This design was run with modified .lib files in place of the original ASAP7 PDK's. Gate delays, capacitances and power were changed (see the excerpt below), so these are not the results of the original ASAP7. The PDK's .lef, .gds and wire RC files are unchanged.

===== src/rtl/wb_pkg.sv =====
// wb_pkg: shared types and constants for the PD pipeline writeback stage.
//   wbsel_e  - writeback source select (ALU, MEM, PC+4, zero)
//   LB..LHU  - RV32I load funct3 encodings
//   memwb_t  - contents of the MEM/WB pipeline register
// The widths in memwb_t follow WB_DWIDTH/WB_AWIDTH/WB_RWIDTH; the stage
// parameters are expected to match them.
package wb_pkg;

  localparam int WB_DWIDTH = 32;
  localparam int WB_AWIDTH = 32;
  localparam int WB_RWIDTH = 5;

  typedef enum logic [1:0] {
    WBSEL_ALU = 2'b00,
    WBSEL_MEM = 2'b01,
    WBSEL_PC4 = 2'b10,
    WBSEL_DEF = 2'b11
  } wbsel_e;

  localparam logic [2:0] LB  = 3'b000;
  localparam logic [2:0] LH  = 3'b001;
  localparam logic [2:0] LW  = 3'b010;
  localparam logic [2:0] LBU = 3'b100;
  localparam logic [2:0] LHU = 3'b101;

  typedef struct packed {
    logic                 valid;
    logic [WB_AWIDTH-1:0] pc;
    logic [WB_DWIDTH-1:0] alu_res;
    logic [WB_DWIDTH-1:0] mem_data;
    logic [2:0]           funct3;
    wbsel_e               wbsel;
    logic                 regwren;
    logic [WB_RWIDTH-1:0] rd;
    logic                 brtaken;
  } memwb_t;

endpackage


===== src/rtl/wb_load_align.sv =====
// wb_load_align: combinational load alignment and extension.
// Ports:
//   word       in  32  aligned memory word
//   funct3     in  3   load size/sign (RV32I encoding)
//   offset     in  2   byte offset within the word (address bits [1:0])
//   data       out 32  selected and sign/zero-extended load data
//   misaligned out 1   halfword at odd offset or word at non-zero offset
module wb_load_align
  import wb_pkg::*;
(
  input  logic [31:0] word,
  input  logic [2:0]  funct3,
  input  logic [1:0]  offset,
  output logic [31:0] data,
  output logic        misaligned
);

  logic [7:0]  byte_sel;
  logic [15:0] half_sel;

  always_comb begin
    byte_sel   = word[{offset, 3'b000} +: 8];
    half_sel   = offset[1] ? word[31:16] : word[15:0];
    data       = word;
    misaligned = 1'b0;
    case (funct3)
      LB:  data = {{24{byte_sel[7]}}, byte_sel};
      LBU: data = {24'h0, byte_sel};
      LH: begin
        data       = {{16{half_sel[15]}}, half_sel};
        misaligned = offset[0];
      end
      LHU: begin
        data       = {16'h0, half_sel};
        misaligned = offset[0];
      end
      LW:  misaligned = (offset != 2'b00);
      default: data = word;
    endcase
  end

endmodule


===== src/rtl/wb_stage_pipe.sv =====
// wb_stage_pipe: registered writeback stage (MEM/WB register, load
// alignment, writeback mux, register-file write port, next-PC).
// Ports:
//   clk_i, rst_ni            clock (rising) / async active-low reset
//   valid_i, stall_i, flush_i pipeline control
//   pc_i, alu_res_i, memory_data_i, funct3_i, wbsel_i, regwren_i, rd_i,
//   brtaken_i                 MEM-stage instruction fields
//   rf_we_o, rf_waddr_o, rf_wdata_o  register-file write / forwarding bus
//   next_pc_o, next_pc_valid_o       redirect target
//   misalign_o                misaligned load flag
//   retire_o, instret_o       retirement pulse and 64-bit counter
// Build option: define WB_INSTRET_EN to build the retired-instruction
// counter; otherwise instret_o is tied to zero.
module wb_stage_pipe
  import wb_pkg::*;
#(
  parameter int DWIDTH = 32,
  parameter int AWIDTH = 32,
  parameter int RWIDTH = 5
) (
  input  logic              clk_i,
  input  logic              rst_ni,
  input  logic              valid_i,
  input  logic              stall_i,
  input  logic              flush_i,
  input  logic [AWIDTH-1:0] pc_i,
  input  logic [DWIDTH-1:0] alu_res_i,
  input  logic [DWIDTH-1:0] memory_data_i,
  input  logic [2:0]        funct3_i,
  input  logic [1:0]        wbsel_i,
  input  logic              regwren_i,
  input  logic [RWIDTH-1:0] rd_i,
  input  logic              brtaken_i,
  output logic              rf_we_o,
  output logic [RWIDTH-1:0] rf_waddr_o,
  output logic [DWIDTH-1:0] rf_wdata_o,
  output logic [AWIDTH-1:0] next_pc_o,
  output logic              next_pc_valid_o,
  output logic              misalign_o,
  output logic              retire_o,
  output logic [63:0]       instret_o
);

  memwb_t            memwb;
  logic [DWIDTH-1:0] load_data;
  logic              load_misaligned;
  logic [AWIDTH-1:0] pc_plus4;

  // Flush beats stall; a flush only kills the valid bit so the data
  // fields are left as they were.
  always_ff @(posedge clk_i or negedge rst_ni) begin
    if (!rst_ni) begin
      memwb <= '0;
    end else if (flush_i) begin
      memwb.valid <= 1'b0;
    end else if (!stall_i) begin
      memwb.valid    <= valid_i;
      memwb.pc       <= pc_i;
      memwb.alu_res  <= alu_res_i;
      memwb.mem_data <= memory_data_i;
      memwb.funct3   <= funct3_i;
      memwb.wbsel    <= wbsel_e'(wbsel_i);
      memwb.regwren  <= regwren_i;
      memwb.rd       <= rd_i;
      memwb.brtaken  <= brtaken_i;
    end
  end

  wb_load_align u_load_align (
    .word       (memwb.mem_data),
    .funct3     (memwb.funct3),
    .offset     (memwb.alu_res[1:0]),
    .data       (load_data),
    .misaligned (load_misaligned)
  );

  assign pc_plus4 = memwb.pc + AWIDTH'(4);

  // Writeback source select; PC+4 wraps naturally at the address width.
  always_comb begin
    rf_wdata_o = '0;
    case (memwb.wbsel)
      WBSEL_ALU: rf_wdata_o = memwb.alu_res;
      WBSEL_MEM: rf_wdata_o = load_data;
      WBSEL_PC4: rf_wdata_o = DWIDTH'(pc_plus4);
      default:   rf_wdata_o = '0;
    endcase
  end

  assign misalign_o = memwb.valid & (memwb.wbsel == WBSEL_MEM) & load_misaligned;
  assign rf_we_o    = memwb.valid & memwb.regwren & (memwb.rd != '0) & ~misalign_o;
  assign rf_waddr_o = memwb.rd;

  // Next PC is gated by the valid bit so a bubble (and reset) drives zero
  // rather than the stale PC+4.
  assign next_pc_o = !memwb.valid ? '0 :
                     (memwb.brtaken | (memwb.wbsel == WBSEL_PC4)) ?
                     memwb.alu_res[AWIDTH-1:0] : pc_plus4;
  assign next_pc_valid_o = memwb.valid;

  // The only output with a combinational dependence on stall_i.
  assign retire_o = memwb.valid & ~stall_i;

`ifdef WB_INSTRET_EN
  logic [63:0] instret_q;

  always_ff @(posedge clk_i or negedge rst_ni) begin
    if (!rst_ni) begin
      instret_q <= '0;
    end else if (retire_o) begin
      instret_q <= instret_q + 64'd1;
    end
  end

  assign instret_o = instret_q;
`else
  assign instret_o = '0;
`endif

endmodule

===== config.mk =====
export PLATFORM = asap7
export DESIGN_NAME = wb_stage_pipe
export DESIGN_NICKNAME = d
export VERILOG_FILES = /design/src/rtl/wb_pkg.sv /design/src/rtl/wb_load_align.sv /design/src/rtl/wb_stage_pipe.sv
export SDC_FILE = /design/constraint.sdc
export NUM_CORES = 1
export LEC_CHECK = 0
export BUFFER_PORTS_ARGS = -buffer_cell BUFx4_ASAP7_75t_R
export CAP_MARGIN = 40
export CORE_MARGIN = 2.5
export CORE_UTILIZATION = 30
export CORNER = WC
export CTS_BUF_LIST = BUFx8_ASAP7_75t_R
export DETAILED_ROUTE_END_ITERATION = 8
export SLEW_MARGIN = 20
export SYNTH_ARGS = -nofsm -noshare
export SYNTH_HDL_FRONTEND = slang
export SYNTH_SLANG_ARGS = --single-unit
export WC_NLDM_LIB_FILES = /design/modified/asap7sc7p5t_AO_RVT_SS_nldm_211120.lib /design/modified/asap7sc7p5t_INVBUF_RVT_SS_nldm_220122.lib /design/modified/asap7sc7p5t_OA_RVT_SS_nldm_211120.lib /design/modified/asap7sc7p5t_SIMPLE_RVT_SS_nldm_211120.lib /design/modified/asap7sc7p5t_SEQ_RVT_SS_nldm_220123.lib

===== constraint.sdc =====
# times in ps, capacitances in fF
create_clock -name clk_i -period 670 [get_ports clk_i]
set_input_delay 0 -clock clk_i [delete_from_list [all_inputs] [get_ports clk_i]]
set_output_delay 0 -clock clk_i [all_outputs]
set_load 0.5 [all_outputs]

===== asap7_excerpts/config.mk =====
# Excerpt of asap7/config.mk
# The design's config.mk overrides what is set with ?=.
export DONT_USE_CELLS          = *x1p*_ASAP7* *xp*_ASAP7*
export DONT_USE_CELLS          += SDF* ICG*
export MIN_ROUTING_LAYER       ?= M2
export MIN_CLK_ROUTING_LAYER   ?= M4
export MAX_ROUTING_LAYER       ?= M7

===== asap7_excerpts/tech.lef =====
# Excerpt of asap7/lef/asap7_tech_1x_201209.lef
LAYER M2
  TYPE ROUTING ;
  DIRECTION HORIZONTAL ;
  WIDTH 0.018 ;
  PITCH 0.045 0.036 ;
END M2
LAYER M3
  TYPE ROUTING ;
  DIRECTION VERTICAL ;
  PITCH 0.036 ;
  WIDTH 0.018 ;
END M3
LAYER M4
  TYPE ROUTING ;
  DIRECTION HORIZONTAL ;
  PITCH 0.048 ;
  WIDTH 0.024 ;
END M4
LAYER M5
  TYPE ROUTING ;
  DIRECTION VERTICAL ;
  PITCH 0.048 ;
  WIDTH 0.024 ;
END M5
LAYER M6
  TYPE ROUTING ;
  DIRECTION HORIZONTAL ;
  PITCH 0.064 ;
  WIDTH 0.032 ;
END M6
LAYER M7
  TYPE ROUTING ;
  DIRECTION VERTICAL ;
  PITCH 0.064 ;
  WIDTH 0.032 ;
  TYPE ROUTING ;
  DIRECTION VERTICAL ;
END M7
# Excerpt of asap7/lef/asap7sc7p5t_28_R_1x_220121a.lef
SITE asap7sc7p5t
  CLASS CORE ;
  SIZE 0.054 BY 0.270 ;
END asap7sc7p5t

===== asap7_excerpts/setRC.tcl =====
# Excerpt of asap7/setRC.tcl
# kohm/um and fF/um, for estimates until the routed wires are extracted.
set_layer_rc -layer M2 -resistance 4.62311E-02 -capacitance 1.84542E-01
set_layer_rc -layer M3 -resistance 3.63251E-02 -capacitance 1.53955E-01
set_layer_rc -layer M4 -resistance 2.03083E-02 -capacitance 1.89434E-01
set_layer_rc -layer M5 -resistance 1.93005E-02 -capacitance 1.71593E-01
set_layer_rc -layer M6 -resistance 1.18619E-02 -capacitance 1.76146E-01
set_layer_rc -layer M7 -resistance 1.25311E-02 -capacitance 1.47030E-01
set_wire_rc -signal -resistance 3.23151E-02 -capacitance 1.73323E-01
set_wire_rc -clock -resistance 5.13971E-02 -capacitance 1.44549E-01

===== asap7_excerpts/modified/cells.lib =====
/* modified .lib: these are not the original PDK's values */
/* Excerpt of the modified library that the flow read. Cells: for some kinds of gate, the type with
   the most total area after synthesis of run 1. It also covers part of the worst setup path after
   synthesis of run 1. Delay tables are given for some arcs of that path, cut to the rows and
   columns near its slews and loads. Of an arc's conditions, only those that set its delay on the
   path are kept. The other tables are samples, cut to their first index points. Units and nominal
   conditions, the same in each file, are given once. Everything else is left out. */
/* /design/modified/asap7sc7p5t_AO_RVT_SS_nldm_211120.lib (modified) */
library (asap7sc7p5t_AO_RVT_SS_nldm_211120) {
  delay_model : table_lookup;
  capacitive_load_unit (1,ff);
  leakage_power_unit : "1pW";
  time_unit : "1ps";
  voltage_unit : "1V";
  nom_voltage : 0.63;
  lu_table_template (delay_template_7x7_x1) {
    variable_1 : input_net_transition;
    variable_2 : total_output_net_capacitance;
  }
  power_lut_template (power_template_7x7_x1) {
    variable_1 : input_transition_time;
    variable_2 : total_output_net_capacitance;
  }
  cell (AO21x1_ASAP7_75t_R) {
    area : 0.08748;
    leakage_power () {
      value : 2648.65;
    }
    pin (Y) {
      direction : output;
      function : "(A1 * A2) + (B)";
      internal_power () {
        related_pin : "B";
        when : "(!A1 * !A2)";
        rise_power (power_template_7x7_x1) {
          index_1 ("5, 10, 20");
          index_2 ("0.72, 1.44");
          values ( \
            "0.0809161, 0.0835705", \
            "0.0785722, 0.0813293", \
            "0.0742627, 0.0767022" \
          );
        }
      }
    }
    pin (A1) {
      direction : input;
      capacitance : 0.581392;
    }
    pin (A2) {
      direction : input;
      capacitance : 0.596925;
    }
    pin (B) {
      direction : input;
      capacitance : 0.597929;
    }
  }
  cell (AO221x1_ASAP7_75t_R) {
    area : 0.1458;
    pin (Y) {
      direction : output;
      function : "(A1 * A2) + (B1 * B2) + (C)";
      timing () {
        related_pin : "A2";
        timing_sense : positive_unate;
        timing_type : combinational;
        when : "(A1 * B1 * !B2 * !C)";
        cell_fall (delay_template_7x7_x1) {
          index_1 ("5, 10, 20");
          index_2 ("0.72, 1.44, 2.88");
          values ( \
            "34.7117, 39.0211, 46.0781", \
            "35.7858, 40.0983, 47.1777", \
            "37.5199, 41.8465, 48.9147" \
          );
        }
      }
    }
    pin (A1) {
      direction : input;
      capacitance : 0.493985;
    }
    pin (A2) {
      direction : input;
      capacitance : 0.457275;
    }
    pin (B1) {
      direction : input;
      capacitance : 0.546531;
    }
    pin (B2) {
      direction : input;
      capacitance : 0.509699;
    }
    pin (C) {
      direction : input;
      capacitance : 0.506121;
    }
  }
}
/* /design/modified/asap7sc7p5t_INVBUF_RVT_SS_nldm_220122.lib (modified) */
library (asap7sc7p5t_INVBUF_RVT_SS_nldm_211120) {
  lu_table_template (delay_template_7x7_x1) {
    variable_1 : input_net_transition;
    variable_2 : total_output_net_capacitance;
  }
  cell (BUFx2_ASAP7_75t_R) {
    area : 0.0729;
    leakage_power () {
      value : 3677.51;
    }
    pin (Y) {
      direction : output;
      function : "A";
    }
    pin (A) {
      direction : input;
      capacitance : 0.62806;
    }
  }
  cell (BUFx6f_ASAP7_75t_R) {
    area : 0.1458;
    pin (Y) {
      direction : output;
      function : "A";
      timing () {
        related_pin : "A";
        timing_sense : positive_unate;
        timing_type : combinational;
        cell_fall (delay_template_7x7_x1) {
          index_1 ("20, 40, 80, 160");
          index_2 ("5.76, 11.52, 23.04");
          values ( \
            "46.0353, 54.1085, 68.4016", \
            "55.9076, 63.9384, 78.1805", \
            "70.7625, 79.2726, 93.8432", \
            "90.4249, 99.5266, 114.683" \
          );
        }
      }
    }
    pin (A) {
      direction : input;
      capacitance : 1.38786;
    }
  }
  cell (INVx1_ASAP7_75t_R) {
    area : 0.04374;
    leakage_power () {
      value : 1386.03;
    }
    pin (Y) {
      direction : output;
      function : "!A";
      timing () {
        related_pin : "A";
        timing_sense : negative_unate;
        timing_type : combinational;
        cell_rise (delay_template_7x7_x1) {
          index_1 ("5, 10, 20");
          index_2 ("0.72, 1.44, 2.88");
          values ( \
            "10.5322, 15.5007, 25.3114", \
            "12.4078, 17.4106, 27.2326", \
            "16.1226, 21.2305, 31.0745" \
          );
        }
      }
    }
    pin (A) {
      direction : input;
      capacitance : 0.706095;
    }
  }
}
/* /design/modified/asap7sc7p5t_OA_RVT_SS_nldm_211120.lib (modified) */
library (asap7sc7p5t_OA_RVT_SS_nldm_211120) {
  lu_table_template (delay_template_7x7_x1) {
    variable_1 : input_net_transition;
    variable_2 : total_output_net_capacitance;
  }
  cell (OA211x2_ASAP7_75t_R) {
    area : 0.11664;
    leakage_power () {
      value : 4152.73;
    }
    pin (Y) {
      direction : output;
      function : "(A1 * B * C) + (A2 * B * C)";
      timing () {
        related_pin : "A1";
        timing_sense : positive_unate;
        timing_type : combinational;
        cell_rise (delay_template_7x7_x1) {
          index_1 ("5, 10");
          index_2 ("1.44, 2.88");
          values ( \
            "37.0772, 43.4712", \
            "38.437, 44.8153" \
          );
        }
      }
    }
    pin (A1) {
      direction : input;
      capacitance : 0.624475;
    }
    pin (A2) {
      direction : input;
      capacitance : 0.664336;
    }
    pin (B) {
      direction : input;
      capacitance : 0.50362;
    }
    pin (C) {
      direction : input;
      capacitance : 0.517715;
    }
  }
}
/* /design/modified/asap7sc7p5t_SIMPLE_RVT_SS_nldm_211120.lib (modified) */
library (asap7sc7p5t_SIMPLE_RVT_SS_nldm_211120) {
  lu_table_template (delay_template_7x7_x1) {
    variable_1 : input_net_transition;
    variable_2 : total_output_net_capacitance;
  }
  power_lut_template (power_template_7x7_x1) {
    variable_1 : input_transition_time;
    variable_2 : total_output_net_capacitance;
  }
  cell (AND2x2_ASAP7_75t_R) {
    area : 0.08748;
    leakage_power () {
      value : 4494.34;
    }
    pin (Y) {
      direction : output;
      function : "(A * B)";
      timing () {
        related_pin : "A";
        timing_sense : positive_unate;
        timing_type : combinational;
        cell_rise (delay_template_7x7_x1) {
          index_1 ("5, 10");
          index_2 ("1.44, 2.88, 5.76");
          values ( \
            "21.2487, 25.5093, 33.0135", \
            "22.3195, 26.578, 34.0874" \
          );
        }
      }
    }
    pin (A) {
      direction : input;
      capacitance : 0.483296;
    }
    pin (B) {
      direction : input;
      capacitance : 0.529619;
    }
  }
  cell (NAND2x1_ASAP7_75t_R) {
    area : 0.08748;
    leakage_power () {
      value : 1203.48;
    }
    pin (Y) {
      direction : output;
      function : "(!A) + (!B)";
      timing () {
        related_pin : "A";
        timing_sense : negative_unate;
        timing_type : combinational;
        cell_rise (delay_template_7x7_x1) {
          index_1 ("5, 10");
          index_2 ("0.72, 1.44");
          values ( \
            "12.9827, 17.0994", \
            "14.4088, 18.5608" \
          );
        }
      }
    }
    pin (A) {
      direction : input;
      capacitance : 1.30411;
    }
    pin (B) {
      direction : input;
      capacitance : 1.30347;
    }
  }
  cell (NOR2x1_ASAP7_75t_R) {
    area : 0.08748;
    leakage_power () {
      value : 2421.03;
    }
    pin (Y) {
      direction : output;
      function : "(!A * !B)";
      timing () {
        related_pin : "A";
        timing_sense : negative_unate;
        timing_type : combinational;
        cell_rise (delay_template_7x7_x1) {
          index_1 ("20, 40");
          index_2 ("2.88, 5.76");
          values ( \
            "37.2767, 58.3714", \
            "43.3225, 64.477" \
          );
        }
      }
      internal_power () {
        related_pin : "B";
        rise_power (power_template_7x7_x1) {
          index_1 ("5, 10");
          index_2 ("0.72, 1.44");
          values ( \
            "0.132507, 0.134435", \
            "0.128954, 0.131267" \
          );
        }
      }
    }
    pin (A) {
      direction : input;
      capacitance : 1.12825;
    }
    pin (B) {
      direction : input;
      capacitance : 1.14678;
    }
  }
  cell (OR3x1_ASAP7_75t_R) {
    area : 0.08748;
    leakage_power () {
      value : 2175.15;
    }
    pin (Y) {
      direction : output;
      function : "(A) + (B) + (C)";
    }
    pin (A) {
      direction : input;
      capacitance : 0.532704;
    }
    pin (B) {
      direction : input;
      capacitance : 0.495576;
    }
    pin (C) {
      direction : input;
      capacitance : 0.496081;
    }
  }
  cell (OR5x1_ASAP7_75t_R) {
    area : 0.11664;
    pin (Y) {
      direction : output;
      function : "(A) + (B) + (C) + (D) + (E)";
      timing () {
        related_pin : "B";
        timing_sense : positive_unate;
        timing_type : combinational;
        cell_fall (delay_template_7x7_x1) {
          index_1 ("80, 160");
          index_2 ("1.44, 2.88, 5.76");
          values ( \
            "94.1237, 106.581, 126.6", \
            "106.922, 119.848, 140.543" \
          );
        }
      }
    }
    pin (A) {
      direction : input;
      capacitance : 0.468566;
    }
    pin (B) {
      direction : input;
      capacitance : 0.421697;
    }
    pin (C) {
      direction : input;
      capacitance : 0.420198;
    }
    pin (D) {
      direction : input;
      capacitance : 0.42144;
    }
    pin (E) {
      direction : input;
      capacitance : 0.45752;
    }
  }
  cell (TIEHIx1_ASAP7_75t_R) {
    area : 0.04374;
    leakage_power () {
      value : 1.73792;
    }
    pin (H) {
      direction : output;
      function : "1";
    }
  }
  cell (XNOR2x2_ASAP7_75t_R) {
    area : 0.16038;
    pin (Y) {
      direction : output;
      function : "(A * B) + (!A * !B)";
      timing () {
        related_pin : "B";
        timing_sense : negative_unate;
        timing_type : combinational;
        when : "!A";
        cell_fall (delay_template_7x7_x1) {
          index_1 ("40, 80");
          index_2 ("1.44, 2.88, 5.76");
          values ( \
            "46.0241, 50.2294, 57.0062", \
            "51.8197, 56.0008, 62.7761" \
          );
        }
      }
    }
    pin (A) {
      direction : input;
      capacitance : 1.16383;
    }
    pin (B) {
      direction : input;
      capacitance : 1.10784;
    }
  }
  cell (XOR2x2_ASAP7_75t_R) {
    area : 0.16038;
    leakage_power () {
      value : 3620.68;
    }
    pin (Y) {
      direction : output;
      function : "(A * !B) + (!A * B)";
    }
    pin (A) {
      direction : input;
      capacitance : 1.09296;
    }
    pin (B) {
      direction : input;
      capacitance : 1.16249;
    }
  }
}
/* /design/modified/asap7sc7p5t_SEQ_RVT_SS_nldm_220123.lib (modified) */
library (asap7sc7p5t_SEQ_RVT_SS_nldm_220123) {
  lu_table_template (delay_template_7x7) {
    variable_1 : input_net_transition;
    variable_2 : total_output_net_capacitance;
  }
  power_lut_template (passive_power_template_7x1) {
    variable_1 : input_transition_time;
  }
  cell (DFFASRHQNx1_ASAP7_75t_R) {
    area : 0.37908;
    leakage_power () {
      value : 8449.26;
    }
    pin (QN) {
      direction : output;
      function : "IQN";
      timing () {
        related_pin : "CLK";
        timing_sense : non_unate;
        timing_type : rising_edge;
        cell_fall (delay_template_7x7) {
          index_1 ("5, 10, 20");
          index_2 ("2.88, 5.76, 11.52");
          values ( \
            "146.491, 175.466, 221.525", \
            "149.107, 178.063, 224.173", \
            "154.301, 183.269, 229.351" \
          );
        }
      }
    }
    pin (CLK) {
      direction : input;
      capacitance : 0.455681;
      internal_power () {
        when : "(!D * !RESETN * !SETN * !QN)";
        rise_power (passive_power_template_7x1) {
          index_1 ("5, 10");
          values ( \
            "0.176182, 0.174878" \
          );
        }
      }
    }
    pin (D) {
      direction : input;
      capacitance : 0.554202;
    }
    pin (RESETN) {
      direction : input;
      capacitance : 0.739226;
    }
    pin (SETN) {
      direction : input;
      capacitance : 1.07773;
    }
    ff (IQN,IQNN) {
      clear : "!SETN";
      clocked_on : "CLK";
      next_state : "!D";
      preset : "!RESETN";
    }
  }
}

# results with the modified .lib
# Cells and area after synthesis of run 1, for the excerpt's cell types
# synth_cells_by_type
cell_type	count	total_area_um2
DFFASRHQNx1	109	41.320
NOR2x1	152	13.297
AO21x1	137	11.985
BUFx2	127	9.258
OR3x1	33	2.887
NAND2x1	32	2.799
OA211x2	24	2.799
INVx1	59	2.581
AO221x1	16	2.333
AND2x2	16	1.400
XOR2x2	8	1.283
XNOR2x2	4	0.642
OR5x1	4	0.467
BUFx6f	3	0.437
TIEHIx1	1	0.044
types not in the excerpt (15)	138	15.222
total	863	108.752

# Cell delays on the worst setup path before layout of run 1
# No wires, ideal clock.
# synth_launch
path_kind	register -> output
launch_clock_arrival_ps	0.0
# synth_arcs
cell_type	arc	edges	input_transition_ps	fanout	output_load_fF	cell_delay_ps	out_arrival_ps
DFFASRHQNx1	CLK to QN	rise to fall	0.0	7	5.32	168.4	168.4
OR5x1	B to Y	fall to fall	116.9	4	3.34	116.0	284.4
OR4x1	C to Y	fall to fall	61.0	5	3.29	93.7	378.1
BUFx6f	A to Y	fall to fall	55.5	10	9.33	66.8	444.9
NOR2x1	A to Y	fall to rise	34.5	5	3.91	49.2	494.1
XNOR2x2	B to Y	rise to fall	72.3	1	0.46	47.9	541.9
AO221x1	A2 to Y	fall to fall	12.4	1	0.50	34.9	576.8
# synth_path_end
t_arrival_ps	576.8
required_time_ps	670.0
setup_slack_ps	93.2

# results with the modified .lib
==> flow_summary.html, run 1 <==
<table>
<tr><th>Metric</th><th>Value</th></tr>
<tr><th colspan="2">GRT</th></tr>
<tr><td>Pin count of the biggest net entering global routing</td><td>132</td></tr>
<tr><td>All-layer global routing usage</td><td>0.0797</td></tr>
<tr><td>Vias in the first global route</td><td>9,538</td></tr>
<tr><td>Aggregate global routing overflow</td><td>0</td></tr>
<tr><td>Global-route wire length before repair</td><td>5710 microns</td></tr>
<tr><th colspan="2">Placement</th></tr>
<tr><td>Last weighted congestion value of the routability-driven placer</td><td>0.581</td></tr>
<tr><td>Number of input and output port buffers inserted</td><td>185</td></tr>
<tr><td>Detailed placer's ending HPWL</td><td>3030 microns</td></tr>
<tr><td>Pre-CTS setup slack</td><td>32.1 ps</td></tr>
<tr><th colspan="2">CTS</th></tr>
<tr><td>Clock H-tree levels</td><td>3</td></tr>
<tr><td>Largest buffer count on any clock path</td><td>2</td></tr>
<tr><td>Sinks on the clock net</td><td>109</td></tr>
<tr><td>Root Buffer Master</td><td>BUFx8</td></tr>
<tr><td>Latest clock arrival within the worst-skew pair</td><td>130 ps</td></tr>
<tr><td>Clock buffer count from CTS</td><td>9</td></tr>
<tr><td>Clock slew seen by the registers of the worst setup and hold paths</td><td>46 ps</td></tr>
<tr><td>CTS tree</td><td>done</td></tr>
<tr><th colspan="2">Setup path</th></tr>
<tr><td>Data required, critical path</td><td>670 ps</td></tr>
<tr><td>Category of the worst setup path capture point</td><td>output pin</td></tr>
<tr><td>Largest driver fanout on the critical path</td><td>8</td></tr>
<tr><td>Startpoint-to-endpoint class of the critical path</td><td>flip-flop to output pin</td></tr>
<tr><td>Type of origin of the critical path</td><td>flip-flop</td></tr>
<tr><td>Arrival time at the worst endpoint</td><td>745 ps</td></tr>
<tr><th colspan="2">Yosys</th></tr>
<tr><td>Number of warnings printed during yosys synthesis</td><td>1</td></tr>
<tr><td>Average instance area after synthesis</td><td>0.126 sq um</td></tr>
<tr><td>Share of synthesized flip-flops with an asynchronous set or reset</td><td>1.00</td></tr>
<tr><td>Post-synthesis cell type with the largest combined area</td><td>DFFASRHQNx1</td></tr>
<tr><td>Gate Count Post-Synth</td><td>863</td></tr>
<tr><td>Count of unique library cells instantiated by Yosys</td><td>30</td></tr>
<tr><td>Sequential element share of the synthesized area</td><td>0.380</td></tr>
<tr><td>Leading post-synthesis cells by cell area</td><td>DFFASRHQNx1 38%, NOR2x1 12%, AO21x1 11%</td></tr>
<tr><td>Summed instance area of the synthesized netlist</td><td>109 sq um</td></tr>
<tr><td>Commonest register cell after synthesis</td><td>DFFASRHQNx1</td></tr>
<tr><td>Share of the synthesized area in the top cell type</td><td>0.380</td></tr>
<tr><td>FF+latch count, synth</td><td>109</td></tr>
<tr><td>Top-count cell post-synth</td><td>NOR2x1</td></tr>
<tr><td>Top cell types by occurrence after synthesis</td><td>152 x NOR2x1, 137 x AO21x1, 127 x BUFx2</td></tr>
<tr><th colspan="2">Timing</th></tr>
<tr><td>Maximum clock frequency</td><td>1.34 GHz</td></tr>
<tr><td>Number of failing setup endpoints in the final timing report</td><td>42</td></tr>
<tr><td>Setup Total Neg Slack</td><td>-1399 ps</td></tr>
<tr><td>Unrepaired setup endpoints after global routing</td><td>true</td></tr>
<tr><td>Share of the cycle needed by the critical path after routing</td><td>1.11</td></tr>
<tr><td>Hold slack</td><td>8.76 ps</td></tr>
<tr><td>Min Tclk post-route</td><td>745 ps</td></tr>
<tr><td>Worst setup skew after layout</td><td>0 ps</td></tr>
<tr><td>Final number of max-transition violations</td><td>0</td></tr>
<tr><td>Least setup slack across all paths after layout</td><td>-75.2 ps</td></tr>
<tr><td>Slew at the pin closest to its max-slew limit</td><td>241 ps</td></tr>
<tr><td>Max-slew headroom</td><td>0.248</td></tr>
<tr><td>Final hold violation count</td><td>0</td></tr>
<tr><th colspan="2">Detailed routing</th></tr>
<tr><td>Vias per cell</td><td>6.53</td></tr>
<tr><td>Number of detailed-routing iterations run before antenna repair</td><td>4</td></tr>
<tr><td>Count of antenna-violating nets left after detailed routing</td><td>0</td></tr>
<tr><td>M3 wire length</td><td>1810 microns</td></tr>
<tr><td>Number of remaining DRC errors</td><td>0</td></tr>
<tr><td>WL final</td><td>4000 microns</td></tr>
<tr><td>Via count</td><td>10,800</td></tr>
<tr><td>M2 wire length</td><td>1410 microns</td></tr>
<tr><td>Iter 0 DRT Violations</td><td>218</td></tr>
<tr><td>M4 wire length</td><td>524 microns</td></tr>
<tr><td>Mean routed wirelength per cell</td><td>2.43 microns</td></tr>
<tr><th colspan="2">Floorplan</th></tr>
<tr><td>Number of placed I/O pins</td><td>250</td></tr>
<tr><td>Full die area</td><td>578 sq um</td></tr>
<tr><td>Vertical extent of the die</td><td>24.0 microns</td></tr>
<tr><td>Starting density of the core</td><td>0.308</td></tr>
<tr><td>Site Rows</td><td>69</td></tr>
<tr><td>Die X</td><td>24.0 microns</td></tr>
<tr><td>Core box area</td><td>353 sq um</td></tr>
<tr><th colspan="2">Run</th></tr>
<tr><td>Number of max-cap violations</td><td>0</td></tr>
<tr><th colspan="2">Pwr</th></tr>
<tr><td>Sum of internal, switching and leakage power</td><td>504 uW</td></tr>
<tr><td>Cell leakage power</td><td>3.60 uW</td></tr>
<tr><td>Worst IR Drop VDD</td><td>0.00118 V</td></tr>
<tr><td>Power density over the cells</td><td>3030 nW/um^2</td></tr>
<tr><th colspan="2">Final layout</th></tr>
<tr><td>Antenna Diode Count</td><td>0</td></tr>
<tr><td>Final Net Count</td><td>1,619</td></tr>
<tr><td>Fraction of final layout cells with drive strength greater than 1</td><td>0.467</td></tr>
<tr><td>Layout Area Growth over Synthesis</td><td>53.0%</td></tr>
<tr><td>Fill count</td><td>1,973</td></tr>
<tr><th colspan="2">Hold path</th></tr>
<tr><td>Type of the most critical hold path</td><td>input pin to flip-flop</td></tr>
<tr><th colspan="2">Run status</th></tr>
<tr><td>Outcome</td><td>finished with violations</td></tr>
<tr><td>Violations in the final reports</td><td>negative setup slack</td></tr>
</table>
## critical path, stage by stage, from the launching register on
cell and delay [ps]:
DFFASRHQNx1 170, OR5x1 107, OR4x1 92, BUFx6f 64
OR3x1 69, NAND2x1 33, AO32x1 38, BUFx6f 38
## kinds of logic after synthesis
logic type	synth area share
compound gates	0.250
flops	0.380
simple gates	0.238
xor+xnor	0.0177
other cells	0.000804
buf+inv	0.114
## final cells by class
type	count	area, sq um	area share
clock buffer	11	1.92	0.0116
tie	173	7.57	0.0455
multi-input combinational	563	55.4	0.333
clock inverter	5	0.379	0.00228
timing repair buffer	591	53.1	0.319
sequential	109	41.3	0.248
tap	138	4.02	0.0242
inverter	59	2.67	0.0160
## metal layers
metal,track usage,vias up,share of wire
M1,-,4012,-
M2,0.166,5857,0.35
M3,0.149,750,0.45
M4,0.0434,142,0.13
M5,0.0344,0,0.064
M6,0,0,0
M7,0,-,0
## power breakdown
group | switching (uW) | total [uW] | internal, uW
clock network | 58.6 | 104 | 45.0
logic | 116 | 253 | 134
registers | 26.8 | 147 | 119
total | 201 | 504 | 299
## cell usage in the layout (no fill, tap or decap), types with 31 or more instances in the layout
cell type    count
TIELOx1         64
NAND2x1         31
INVx1           53
TIEHIx1        109
NOR2x1         150
BUFx6f          46
BUFx4          139
DFFASRHQNx1    109
OR3x1           32
BUFx2          371
AO21x1         137
## sequential cells by signal (all words and copies together), names as in the netlist
signal and flops:
next_pc_valid_o 1, rf_waddr_o 5, memwb 103
## path summary, 6_finish.rpt
path / startpoint / endpoint / slack, ps / cells past startpoint
worst max-delay path: memwb[85] / next_pc_o[20] / -75 / 7
worst min-delay path: flush_i / next_pc_valid_o / 9 / 5
worst max register to register: next_pc_valid_o / next_pc_valid_o / 227 / 6
worst min register to register: memwb[42] / memwb[42] / 157 / 2
max in group asynchronous: rst_ni / memwb[106] / 537 / 5
min in group asynchronous: rst_ni / memwb[18] / 29 / 5
## what timing repair did
| item | 4_1_cts | 5_1_grt |
|---|---|---|
| hold endpoints to repair | 173 | 24 |
| cloned | 1 | 0 |
| pin swaps | 27 | 31 |
| setup endpoints to repair | 61 | 55 |
| hold buffers | 262 | 70 |
| setup buffers | 23 | 9 |
## stage by stage
step,cells,utilization,cell area (sq um)
2_1_floorplan,1034,-,116
3_3_place_gp,1268,0.377,133
3_5_place_dp,1268,0.377,133
4_1_cts,1570,0.451,159
5_1_grt,1649,0.471,166
6_report,1649,0.471,166
No activity file was read; power rests on OpenSTA's default activity.
==> run 2, diff against run 1 <==
- ABC_AREA: unset -> 1
- CORE_MARGIN: 2.5 -> 2
# results with the modified .lib
==> run 2 against run 1 <==
Sequential cell count unchanged. Highest routed layer unchanged. Combinational power down 7%. Wire length up 2.5%. Register-to-register slack better by 42 ps. The flow now finishes without violations. Critical endpoint is now rf_wdata_o[7]. Area after synthesis up 8.3%. Sequential power down 6%. Die area down 1.9%. Worst hold slack worse by 3.7 ps. Design area up 0.57%.
==> flow_summary.html, run 2 <==
<table>
<tr><th>Metric</th><th>Value</th></tr>
<tr><th colspan="2">Final layout</th></tr>
<tr><td>Flip-flop count of the largest register, all copies and words added</td><td>103 (unchanged)</td></tr>
<tr><td>Fraction of final layout cells with drive strength greater than 1</td><td>0.426 (-0.0413)</td></tr>
<tr><td>Combined area of the multi-input logic cells</td><td>61.8 sq um (+11%)</td></tr>
<tr><td>Most common library cell in the layout ignoring fill and taps</td><td>BUFx2</td></tr>
<tr><td>Antenna Diode Count</td><td>0 (unchanged)</td></tr>
<tr><td>Post-route insts no fill</td><td>1,724 (+4.5%)</td></tr>
<tr><td>Layout Area Growth over Synthesis</td><td>42.1%</td></tr>
<tr><td>Fill count</td><td>2,091 (+6.0%)</td></tr>
<tr><td>Storage element area</td><td>41.3 sq um (unchanged)</td></tr>
<tr><td>Top reg by flops</td><td>memwb</td></tr>
<tr><td>Commonest non-fill, non-tap cells in the layout</td><td>336 x BUFx2, 181 x BUFx4, 174 x AO21x1</td></tr>
<tr><td>Final Net Count</td><td>1,689 (+4.3%)</td></tr>
<tr><th colspan="2">Floorplan</th></tr>
<tr><td>Starting density of the core</td><td>0.307 (-0.000599)</td></tr>
<tr><td>Vertical extent of the die</td><td>23.8 microns (-0.94%)</td></tr>
<tr><td>Full die area</td><td>567 sq um (-1.9%)</td></tr>
<tr><td>Site Rows</td><td>72 (+4.3%)</td></tr>
<tr><td>Number of placed I/O pins</td><td>250 (unchanged)</td></tr>
<tr><td>Core box area</td><td>383 sq um (+8.5%)</td></tr>
<tr><td>Die X</td><td>23.8 microns (-0.94%)</td></tr>
<tr><th colspan="2">Pwr</th></tr>
<tr><td>Worst IR Drop VDD</td><td>0.000969 V (-18%)</td></tr>
<tr><td>Power density over the cells</td><td>2790 nW/um^2 (-7.8%)</td></tr>
<tr><td>Clock Power Share</td><td>0.203 (-0.003)</td></tr>
<tr><td>Sum of internal, switching and leakage power</td><td>467 uW (-7.3%)</td></tr>
<tr><td>Logic pwr share</td><td>0.502 (about the same)</td></tr>
<tr><td>Proportion of total power due to net switching</td><td>0.420 (+0.0205)</td></tr>
<tr><td>Reported net switching power</td><td>196 uW (-2.5%)</td></tr>
<tr><td>Internal power contribution</td><td>267 uW (-11%)</td></tr>
<tr><td>Proportion of power drawn by flip-flops and latches</td><td>0.295 (+0.004)</td></tr>
<tr><td>Cell leakage power</td><td>3.62 uW (+0.70%)</td></tr>
<tr><th colspan="2">Setup path</th></tr>
<tr><td>Number of buffer and inverter stages on the critical path</td><td>2 (unchanged)</td></tr>
<tr><td>Startpoint-to-endpoint class of the critical path</td><td>flip-flop to output pin</td></tr>
<tr><td>Slowest stage cell, crit path</td><td>DFFASRHQNx1</td></tr>
<tr><td>Arrival time at the worst endpoint</td><td>668 ps (-78 ps)</td></tr>
<tr><td>Reg2reg path depth</td><td>4 (-2)</td></tr>
<tr><td>Critical path, cell by cell</td><td>BUFx6f &gt; NOR2x1 &gt; AO21x1 &gt; AOI22x1 &gt; AOI21x1 &gt; OR3x1 &gt; BUFx4</td></tr>
<tr><td>Slowest stage delay, CP</td><td>183 ps (+13 ps)</td></tr>
<tr><td>Type of origin of the critical path</td><td>flip-flop</td></tr>
<tr><td>Number of cells on the critical path</td><td>7 (unchanged)</td></tr>
<tr><td>Data required, critical path</td><td>670 ps (about the same)</td></tr>
<tr><td>Category of cells accounting for the largest share of critical-path delay</td><td>flip-flops</td></tr>
<tr><td>Largest driver fanout on the critical path</td><td>30 (+22)</td></tr>
<tr><td>Category of the worst setup path capture point</td><td>output pin</td></tr>
<tr><th colspan="2">Yosys</th></tr>
<tr><td>Post-synthesis cell type with the largest combined area</td><td>DFFASRHQNx1</td></tr>
<tr><td>Sequential element share of the synthesized area</td><td>0.351 (-0.0291)</td></tr>
<tr><td>Top-count cell post-synth</td><td>AO21x1</td></tr>
<tr><td>Number of warnings printed during yosys synthesis</td><td>1 (unchanged)</td></tr>
<tr><td>Commonest register cell after synthesis</td><td>DFFASRHQNx1</td></tr>
<tr><td>Summed instance area of the synthesized netlist</td><td>118 sq um (+8.3%)</td></tr>
<tr><td>Share of synthesized flip-flops with an asynchronous set or reset</td><td>1.00 (unchanged)</td></tr>
<tr><td>Top cell types by occurrence after synthesis</td><td>175 x AO21x1, 124 x BUFx2, 117 x AND3x1</td></tr>
<tr><td>Count of unique library cells instantiated by Yosys</td><td>30 (unchanged)</td></tr>
<tr><td>Share of the synthesized area in the top cell type</td><td>0.351 (-0.0291)</td></tr>
<tr><td>Average instance area after synthesis</td><td>0.119 sq um (-5.9%)</td></tr>
<tr><td>FF+latch count, synth</td><td>109 (unchanged)</td></tr>
<tr><td>Gate Count Post-Synth</td><td>993 (+15%)</td></tr>
<tr><td>Leading post-synthesis cells by cell area</td><td>DFFASRHQNx1 35%, AO21x1 13%, AND3x1 8.7%</td></tr>
<tr><th colspan="2">Timing</th></tr>
<tr><td>Least setup slack across all paths after layout</td><td>2.32 ps (+77.5 ps)</td></tr>
<tr><td>Final number of max-transition violations</td><td>0 (unchanged)</td></tr>
<tr><td>Slew at the pin closest to its max-slew limit</td><td>222 ps (-18.7 ps)</td></tr>
<tr><td>Final hold violation count</td><td>0 (unchanged)</td></tr>
<tr><td>Hold slack</td><td>5.03 ps (-3.73 ps)</td></tr>
<tr><td>Max-slew headroom</td><td>0.306 (+0.0585)</td></tr>
<tr><td>Maximum clock frequency</td><td>1.50 GHz (+12%)</td></tr>
<tr><td>Number of failing setup endpoints in the final timing report</td><td>0 (-100%)</td></tr>
<tr><td>Worst setup skew after layout</td><td>0 ps (unchanged)</td></tr>
<tr><td>Share of the cycle needed by the critical path after routing</td><td>0.997 (-0.116)</td></tr>
<tr><td>Setup Total Neg Slack</td><td>0 ps (+1399 ps)</td></tr>
<tr><td>Unrepaired setup endpoints after global routing</td><td>true</td></tr>
<tr><td>Min Tclk post-route</td><td>668 ps (-77.5 ps)</td></tr>
<tr><th colspan="2">Placement</th></tr>
<tr><td>Number of input and output port buffers inserted</td><td>185 (unchanged)</td></tr>
<tr><td>Pre-CTS setup slack</td><td>84.4 ps (+52.3 ps)</td></tr>
<tr><td>Number of cells after detailed placement</td><td>1,373 (+8.3%)</td></tr>
<tr><td>Detailed placer's ending HPWL</td><td>3120 microns (+3.0%)</td></tr>
<tr><td>Last weighted congestion value of the routability-driven placer</td><td>0.605 (+4.2%)</td></tr>
<tr><th colspan="2">Detailed routing</th></tr>
<tr><td>Vias per cell</td><td>6.49 (-0.55%)</td></tr>
<tr><td>Count of antenna-violating nets left after detailed routing</td><td>0 (unchanged)</td></tr>
<tr><td>Via count</td><td>11,200 (+4.0%)</td></tr>
<tr><td>Number of remaining DRC errors</td><td>0 (unchanged)</td></tr>
<tr><td>Number of detailed-routing iterations run before antenna repair</td><td>4 (unchanged)</td></tr>
<tr><td>Iter 0 DRT Violations</td><td>239 (+9.6%)</td></tr>
<tr><td>WL final</td><td>4100 microns (+2.5%)</td></tr>
<tr><td>Mean routed wirelength per cell</td><td>2.38 microns (-2.0%)</td></tr>
<tr><th colspan="2">GRT</th></tr>
<tr><td>Global-route wire length before repair</td><td>5890 microns (+3.2%)</td></tr>
<tr><td>Pin count of the biggest net entering global routing</td><td>80 (-39%)</td></tr>
<tr><td>Aggregate global routing overflow</td><td>0 (unchanged)</td></tr>
<tr><td>All-layer global routing usage</td><td>0.0845 (+0.00482)</td></tr>
<tr><td>Vias in the first global route</td><td>9,692 (+1.6%)</td></tr>
<tr><th colspan="2">Hold path</th></tr>
<tr><td>Worst hold stages</td><td>5 (unchanged)</td></tr>
<tr><td>Type of the most critical hold path</td><td>input pin to flip-flop</td></tr>
<tr><th colspan="2">CTS</th></tr>
<tr><td>Clock H-tree levels</td><td>3 (unchanged)</td></tr>
<tr><td>Largest buffer count on any clock path</td><td>2 (unchanged)</td></tr>
<tr><td>Clock buffer count from CTS</td><td>9 (unchanged)</td></tr>
<tr><td>Sinks on the clock net</td><td>109 (unchanged)</td></tr>
<tr><td>Clock slew seen by the registers of the worst setup and hold paths</td><td>43 ps (-3 ps)</td></tr>
<tr><td>Root Buffer Master</td><td>BUFx8</td></tr>
<tr><td>CTS tree</td><td>done</td></tr>
<tr><td>Latest clock arrival within the worst-skew pair</td><td>128 ps (about the same)</td></tr>
<tr><th colspan="2">Run status</th></tr>
<tr><td>Outcome</td><td>finished, final reports clean</td></tr>
<tr><th colspan="2">Run</th></tr>
<tr><td>Number of max-cap violations</td><td>0 (unchanged)</td></tr>
</table>
==> run 2: cell types whose count changed after synthesis, moves of 15 or more <==
cell and delta:
AND2x2 +47, INVx1 +41, AO21x1 +38, AOI22x1 +15, AOI21x1 +30, AO221x1 -16, AND3x1 +107, OR3x1 -31
OR4x1 -21, NOR2x1 -77, AO32x1 -28, NAND2x1 +40, OA211x2 -23
==> run 2: worst paths after layout <==
check	start	end	slack, ps
worst max-delay path	memwb[45]	rf_wdata_o[7]	2
worst min-delay path	alu_res_i[29]	memwb[73]	5
worst max register to register	next_pc_valid_o	next_pc_valid_o	270
worst min register to register	memwb[6]	memwb[6]	128
max in group asynchronous	rst_ni	memwb[82]	548
min in group asynchronous	rst_ni	memwb[69]	31
==> run 2: layout make-up <==
cell class              count  share of cell area
clock buffers              10              0.0105
clock inverters             5             0.00183
repair buffers            535               0.273
well taps                 144              0.0251
inverters                 102              0.0281
tie cells                 173              0.0452
multi-input cells         646               0.369
flip-flops and latches    109               0.247
==> run 2: worst register-to-register path, stage by stage, from the launching register on <==
cell and delay [ps]:
DFFASRHQNx1 153, INVx2 110, AND3x1 52, AO21x1 19, BUFx2 36
==> run 2: per-stage QoR <==
step,utilization,cell area [sq um]
after floorplan,-,125
after global placement,0.365,140
after detailed placement,0.365,140
after CTS,0.425,163
after global routing,0.437,167
final,0.437,167
==> run 2: kinds of logic (layout without fill, tap and decap cells) <==
kind of cell    Yosys count  in the layout  synth area share
buf+inv                 236            652             0.126
compound gates          288            288             0.243
flops                   109            109             0.351
xor+xnor                 13             13            0.0177
simple gates            345            345             0.262
other cells               2            173          0.000743
==> run 2: timing repair <==
item	CTS	global route
hold endpoints to repair	168	31
pin swaps	1	0
setup buffers	5	3
setup endpoints to repair	37	32
hold buffers	280	46
cloned	0	0
==> run 2: metal layers <==
layer	GRT usage	routed length (microns)	vias to the layer above
M7	0	0	-
M6	0	0	0
M5	0.0221	190	0
M4	0.0300	397	160
M3	0.173	2000	727
M2	0.186	1510	6105
M1	-	-	4196
==> run 2: power by group through the flow <==
| stage | Clock (uW) | Combinational [uW] | Sequential (uW) |
|---|---|---|---|
| floorplan | 0 | 149 | 137 |
| global placement | 0 | 202 | 141 |
| detailed placement | 0 | 202 | 141 |
| CTS | 97.1 | 228 | 138 |
| global route | 102 | 246 | 139 |
| finish | 94.8 | 235 | 138 |
==> run 3, diff against run 2 <==
- ABC_AREA: 1 -> unset
- REMOVE_ABC_BUFFERS: unset -> 1
# results with the modified .lib
==> run 3 against run 2 <==
The flow now finishes with violations (negative setup slack). Maximum frequency fell by 11%. Sequential share of layout area fell by 0.090 points. Worst hold slack improved by 5.8 ps. Register-to-register slack got worse by 140 ps. Critical endpoint is now next_pc_o[19].
==> flow_summary.html, run 3 (synthesis results as in run 1) <==
<table>
<tr><th>Metric</th><th>Value</th></tr>
<tr><th colspan="2">Setup path</th></tr>
<tr><td>Startpoint-to-endpoint class of the critical path</td><td>flip-flop to output pin</td></tr>
<tr><td>Worst setup startpoint</td><td>memwb[82]</td></tr>
<tr><td>Data required, critical path</td><td>670 ps (about the same)</td></tr>
<tr><td>Type of origin of the critical path</td><td>flip-flop</td></tr>
<tr><td>Category of the worst setup path capture point</td><td>output pin</td></tr>
<tr><td>Slowest stage delay, CP</td><td>149 ps (-34 ps)</td></tr>
<tr><td>R2r startpoint</td><td>next_pc_valid_o</td></tr>
<tr><td>Arrival time at the worst endpoint</td><td>747 ps (+79 ps)</td></tr>
<tr><td>Largest driver fanout on the critical path</td><td>6 (-80%)</td></tr>
<tr><td>Slowest stage cell, crit path</td><td>DFFASRHQNx1</td></tr>
<tr><td>Critical path, cell by cell</td><td>BUFx3 &gt; OR3x1 &gt; OR4x2 &gt; BUFx6f &gt; OR3x1 &gt; AND3x1 &gt; OA21x2 &gt; BUFx6f</td></tr>
<tr><th colspan="2">Final layout</th></tr>
<tr><td>Combined area of the multi-input logic cells</td><td>55.5 sq um (-10%)</td></tr>
<tr><td>Most common library cell in the layout ignoring fill and taps</td><td>BUFx2</td></tr>
<tr><td>Fill count</td><td>1,910 (-8.7%)</td></tr>
<tr><td>Fraction of final layout cells with drive strength greater than 1</td><td>0.474 (+0.0479)</td></tr>
<tr><td>Top reg by flops</td><td>memwb</td></tr>
<tr><td>Layout Area Growth over Synthesis</td><td>54.5%</td></tr>
<tr><td>Flip-flop count of the largest register, all copies and words added</td><td>103 (unchanged)</td></tr>
<tr><td>Commonest non-fill, non-tap cells in the layout</td><td>389 x BUFx2, 156 x BUFx4, 150 x NOR2x1</td></tr>
<tr><td>Antenna Diode Count</td><td>0 (unchanged)</td></tr>
<tr><td>Final Net Count</td><td>1,638 (-3.0%)</td></tr>
<tr><td>Storage element area</td><td>41.3 sq um (unchanged)</td></tr>
<tr><th colspan="2">Timing</th></tr>
<tr><td>Final hold violation count</td><td>0 (unchanged)</td></tr>
<tr><td>Least setup slack across all paths after layout</td><td>-76.7 ps (-79.0 ps)</td></tr>
<tr><td>Number of failing setup endpoints in the final timing report</td><td>40 (+40)</td></tr>
<tr><td>Slew at the pin closest to its max-slew limit</td><td>222 ps (+0.286 ps)</td></tr>
<tr><td>Unrepaired setup endpoints after global routing</td><td>true</td></tr>
<tr><td>Final number of max-transition violations</td><td>0 (unchanged)</td></tr>
<tr><td>Max-slew headroom</td><td>0.306 (-0.000895)</td></tr>
<tr><td>Min Tclk post-route</td><td>747 ps (+79.0 ps)</td></tr>
<tr><td>Worst setup skew after layout</td><td>0 ps (unchanged)</td></tr>
<tr><td>Share of the cycle needed by the critical path after routing</td><td>1.11 (+0.118)</td></tr>
<tr><td>Maximum clock frequency</td><td>1.34 GHz (-11%)</td></tr>
<tr><td>Setup Total Neg Slack</td><td>-2009 ps (-2009 ps)</td></tr>
<tr><th colspan="2">Detailed routing</th></tr>
<tr><td>WL final</td><td>3930 microns (-4.2%)</td></tr>
<tr><td>Number of detailed-routing iterations run before antenna repair</td><td>4 (unchanged)</td></tr>
<tr><td>M3 wire length</td><td>1880 microns (-5.9%)</td></tr>
<tr><td>M2 wire length</td><td>1470 microns (-2.4%)</td></tr>
<tr><td>Mean routed wirelength per cell</td><td>2.35 microns (-1.0%)</td></tr>
<tr><td>Iter 0 DRT Violations</td><td>253 (+5.9%)</td></tr>
<tr><td>Vias per cell</td><td>6.49 (about the same)</td></tr>
<tr><td>Number of remaining DRC errors</td><td>0 (unchanged)</td></tr>
<tr><td>M4 wire length</td><td>409 microns (+3.0%)</td></tr>
<tr><td>Via count</td><td>10,800 (-3.3%)</td></tr>
<tr><td>Count of antenna-violating nets left after detailed routing</td><td>0 (unchanged)</td></tr>
<tr><th colspan="2">CTS</th></tr>
<tr><td>Sinks on the clock net</td><td>109 (unchanged)</td></tr>
<tr><td>CTS tree</td><td>done</td></tr>
<tr><td>Clock H-tree levels</td><td>3 (unchanged)</td></tr>
<tr><td>Largest buffer count on any clock path</td><td>2 (unchanged)</td></tr>
<tr><td>Latest clock arrival within the worst-skew pair</td><td>132 ps (+4 ps)</td></tr>
<tr><td>Clock slew seen by the registers of the worst setup and hold paths</td><td>49 ps (+6 ps)</td></tr>
<tr><td>Root Buffer Master</td><td>BUFx8</td></tr>
<tr><td>Clock buffer count from CTS</td><td>9 (unchanged)</td></tr>
<tr><th colspan="2">Floorplan</th></tr>
<tr><td>Die X</td><td>23.0 microns (-3.3%)</td></tr>
<tr><td>Site Rows</td><td>69 (-4.2%)</td></tr>
<tr><td>Starting density of the core</td><td>0.308 (+0.000599)</td></tr>
<tr><td>Number of placed I/O pins</td><td>250 (unchanged)</td></tr>
<tr><td>Full die area</td><td>531 sq um (-6.4%)</td></tr>
<tr><td>Vertical extent of the die</td><td>23.0 microns (-3.3%)</td></tr>
<tr><td>Core box area</td><td>353 sq um (-7.8%)</td></tr>
<tr><th colspan="2">Run status</th></tr>
<tr><td>Outcome</td><td>finished with violations</td></tr>
<tr><td>Violations in the final reports</td><td>negative setup slack</td></tr>
<tr><th colspan="2">Run</th></tr>
<tr><td>Number of max-cap violations</td><td>0 (unchanged)</td></tr>
<tr><th colspan="2">GRT</th></tr>
<tr><td>Pin count of the biggest net entering global routing</td><td>84 (+5.0%)</td></tr>
<tr><td>Vias in the first global route</td><td>9,407 (-2.9%)</td></tr>
<tr><td>Aggregate global routing overflow</td><td>0 (unchanged)</td></tr>
<tr><td>Global-route wire length before repair</td><td>5560 microns (-5.6%)</td></tr>
<tr><td>All-layer global routing usage</td><td>0.0843 (-0.000264)</td></tr>
<tr><th colspan="2">Placement</th></tr>
<tr><td>Pre-CTS setup slack</td><td>23.9 ps (-60.5 ps)</td></tr>
<tr><td>Number of input and output port buffers inserted</td><td>185 (unchanged)</td></tr>
<tr><td>Detailed placer's ending HPWL</td><td>2790 microns (-10%)</td></tr>
<tr><td>Last weighted congestion value of the routability-driven placer</td><td>0.577 (-4.5%)</td></tr>
<tr><th colspan="2">Pwr</th></tr>
<tr><td>Worst IR Drop VDD</td><td>0.00117 V (+21%)</td></tr>
<tr><td>Power density over the cells</td><td>3030 nW/um^2 (+8.5%)</td></tr>
<tr><td>Cell leakage power</td><td>3.62 uW (about the same)</td></tr>
<tr><th colspan="2">Hold path</th></tr>
<tr><td>Type of the most critical hold path</td><td>input pin to flip-flop</td></tr>
<tr><td>Worst min-delay path startpoint</td><td>flush_i</td></tr>
</table>
## run 3: cell count changes in the layout (fill, tap and decap cells not counted), sizes merged, moves of 28 or more
cell   delta
NOR2     +77
AND2     -47
AND3    -107
NAND2    -43
BUF      +75
AO32     +28
INV      -43
AOI21    -30
OR3      +31
AO21     -38
## run 3: metal layers
layer,track usage,vias to the layer above,part of all wire
M7,0,-,0
M6,0,0,0
M5,0.0238,2,0.041
M4,0.0350,146,0.10
M3,0.168,751,0.48
M2,0.184,5873,0.38
M1,-,4049,-
## run 3: worst paths after layout
kind | cells past startpoint | to | slack (ps)
max in group asynchronous | 5 | memwb[36] | 534
min in group asynchronous | 5 | memwb[40] | 24
worst max-delay path | 8 | next_pc_o[19] | -77
worst min-delay path | 5 | next_pc_valid_o | 11
worst min register to register | 3 | memwb[6] | 184
worst max register to register | 7 | next_pc_valid_o | 129
## run 3: layout make-up
class	count	share of cell area
tap	138	0.0240
multi-input combinational	563	0.330
inverter	59	0.0160
tie	173	0.0450
timing repair buffer	610	0.324
clock inverter	6	0.00469
clock buffer	10	0.0104
sequential	109	0.246
## run 3: where the power goes
group / total [uW] / internal, uW / switching (uW) / leakage [uW]
sequential: 146 / 119 / 25.8 / 0.536
clock: 106 / 43.3 / 62.4 / 0.0833
combinational: 257 / 137 / 117 / 3.00
total: 508 / 299 / 205 / 3.62
## run 3: stage by stage
step | power (uW) | hold slack, ps | utilization | cell area [sq um] | std cells
final | 508 | 10.8 | 0.476 | 168 | 1668
after global routing | 529 | 4.66 | 0.476 | 168 | 1668
after CTS | 492 | -105 | 0.451 | 159 | 1578
after detailed placement | 345 | 43.2 | 0.379 | 134 | 1277
after global placement | 344 | 42.3 | 0.379 | 134 | 1277
after floorplan | 281 | -39.8 | - | 106 | 903
## run 3: critical path, delay by kind of cell (launching register included)
family	cells	cell delay, ps
buffers and inverters	3	159
and+or+nand+nor	4	265
DFF	1	149
AOI/OAI and AO/OA	1	37
## run 3: timing repair
action	4_1_cts	5_1_grt
setup buffers	19	15
hold endpoints to repair	177	23
endpoints found under the setup margin	62	58
gates cloned	1	3
pin swaps	36	17
hold buffers	265	70
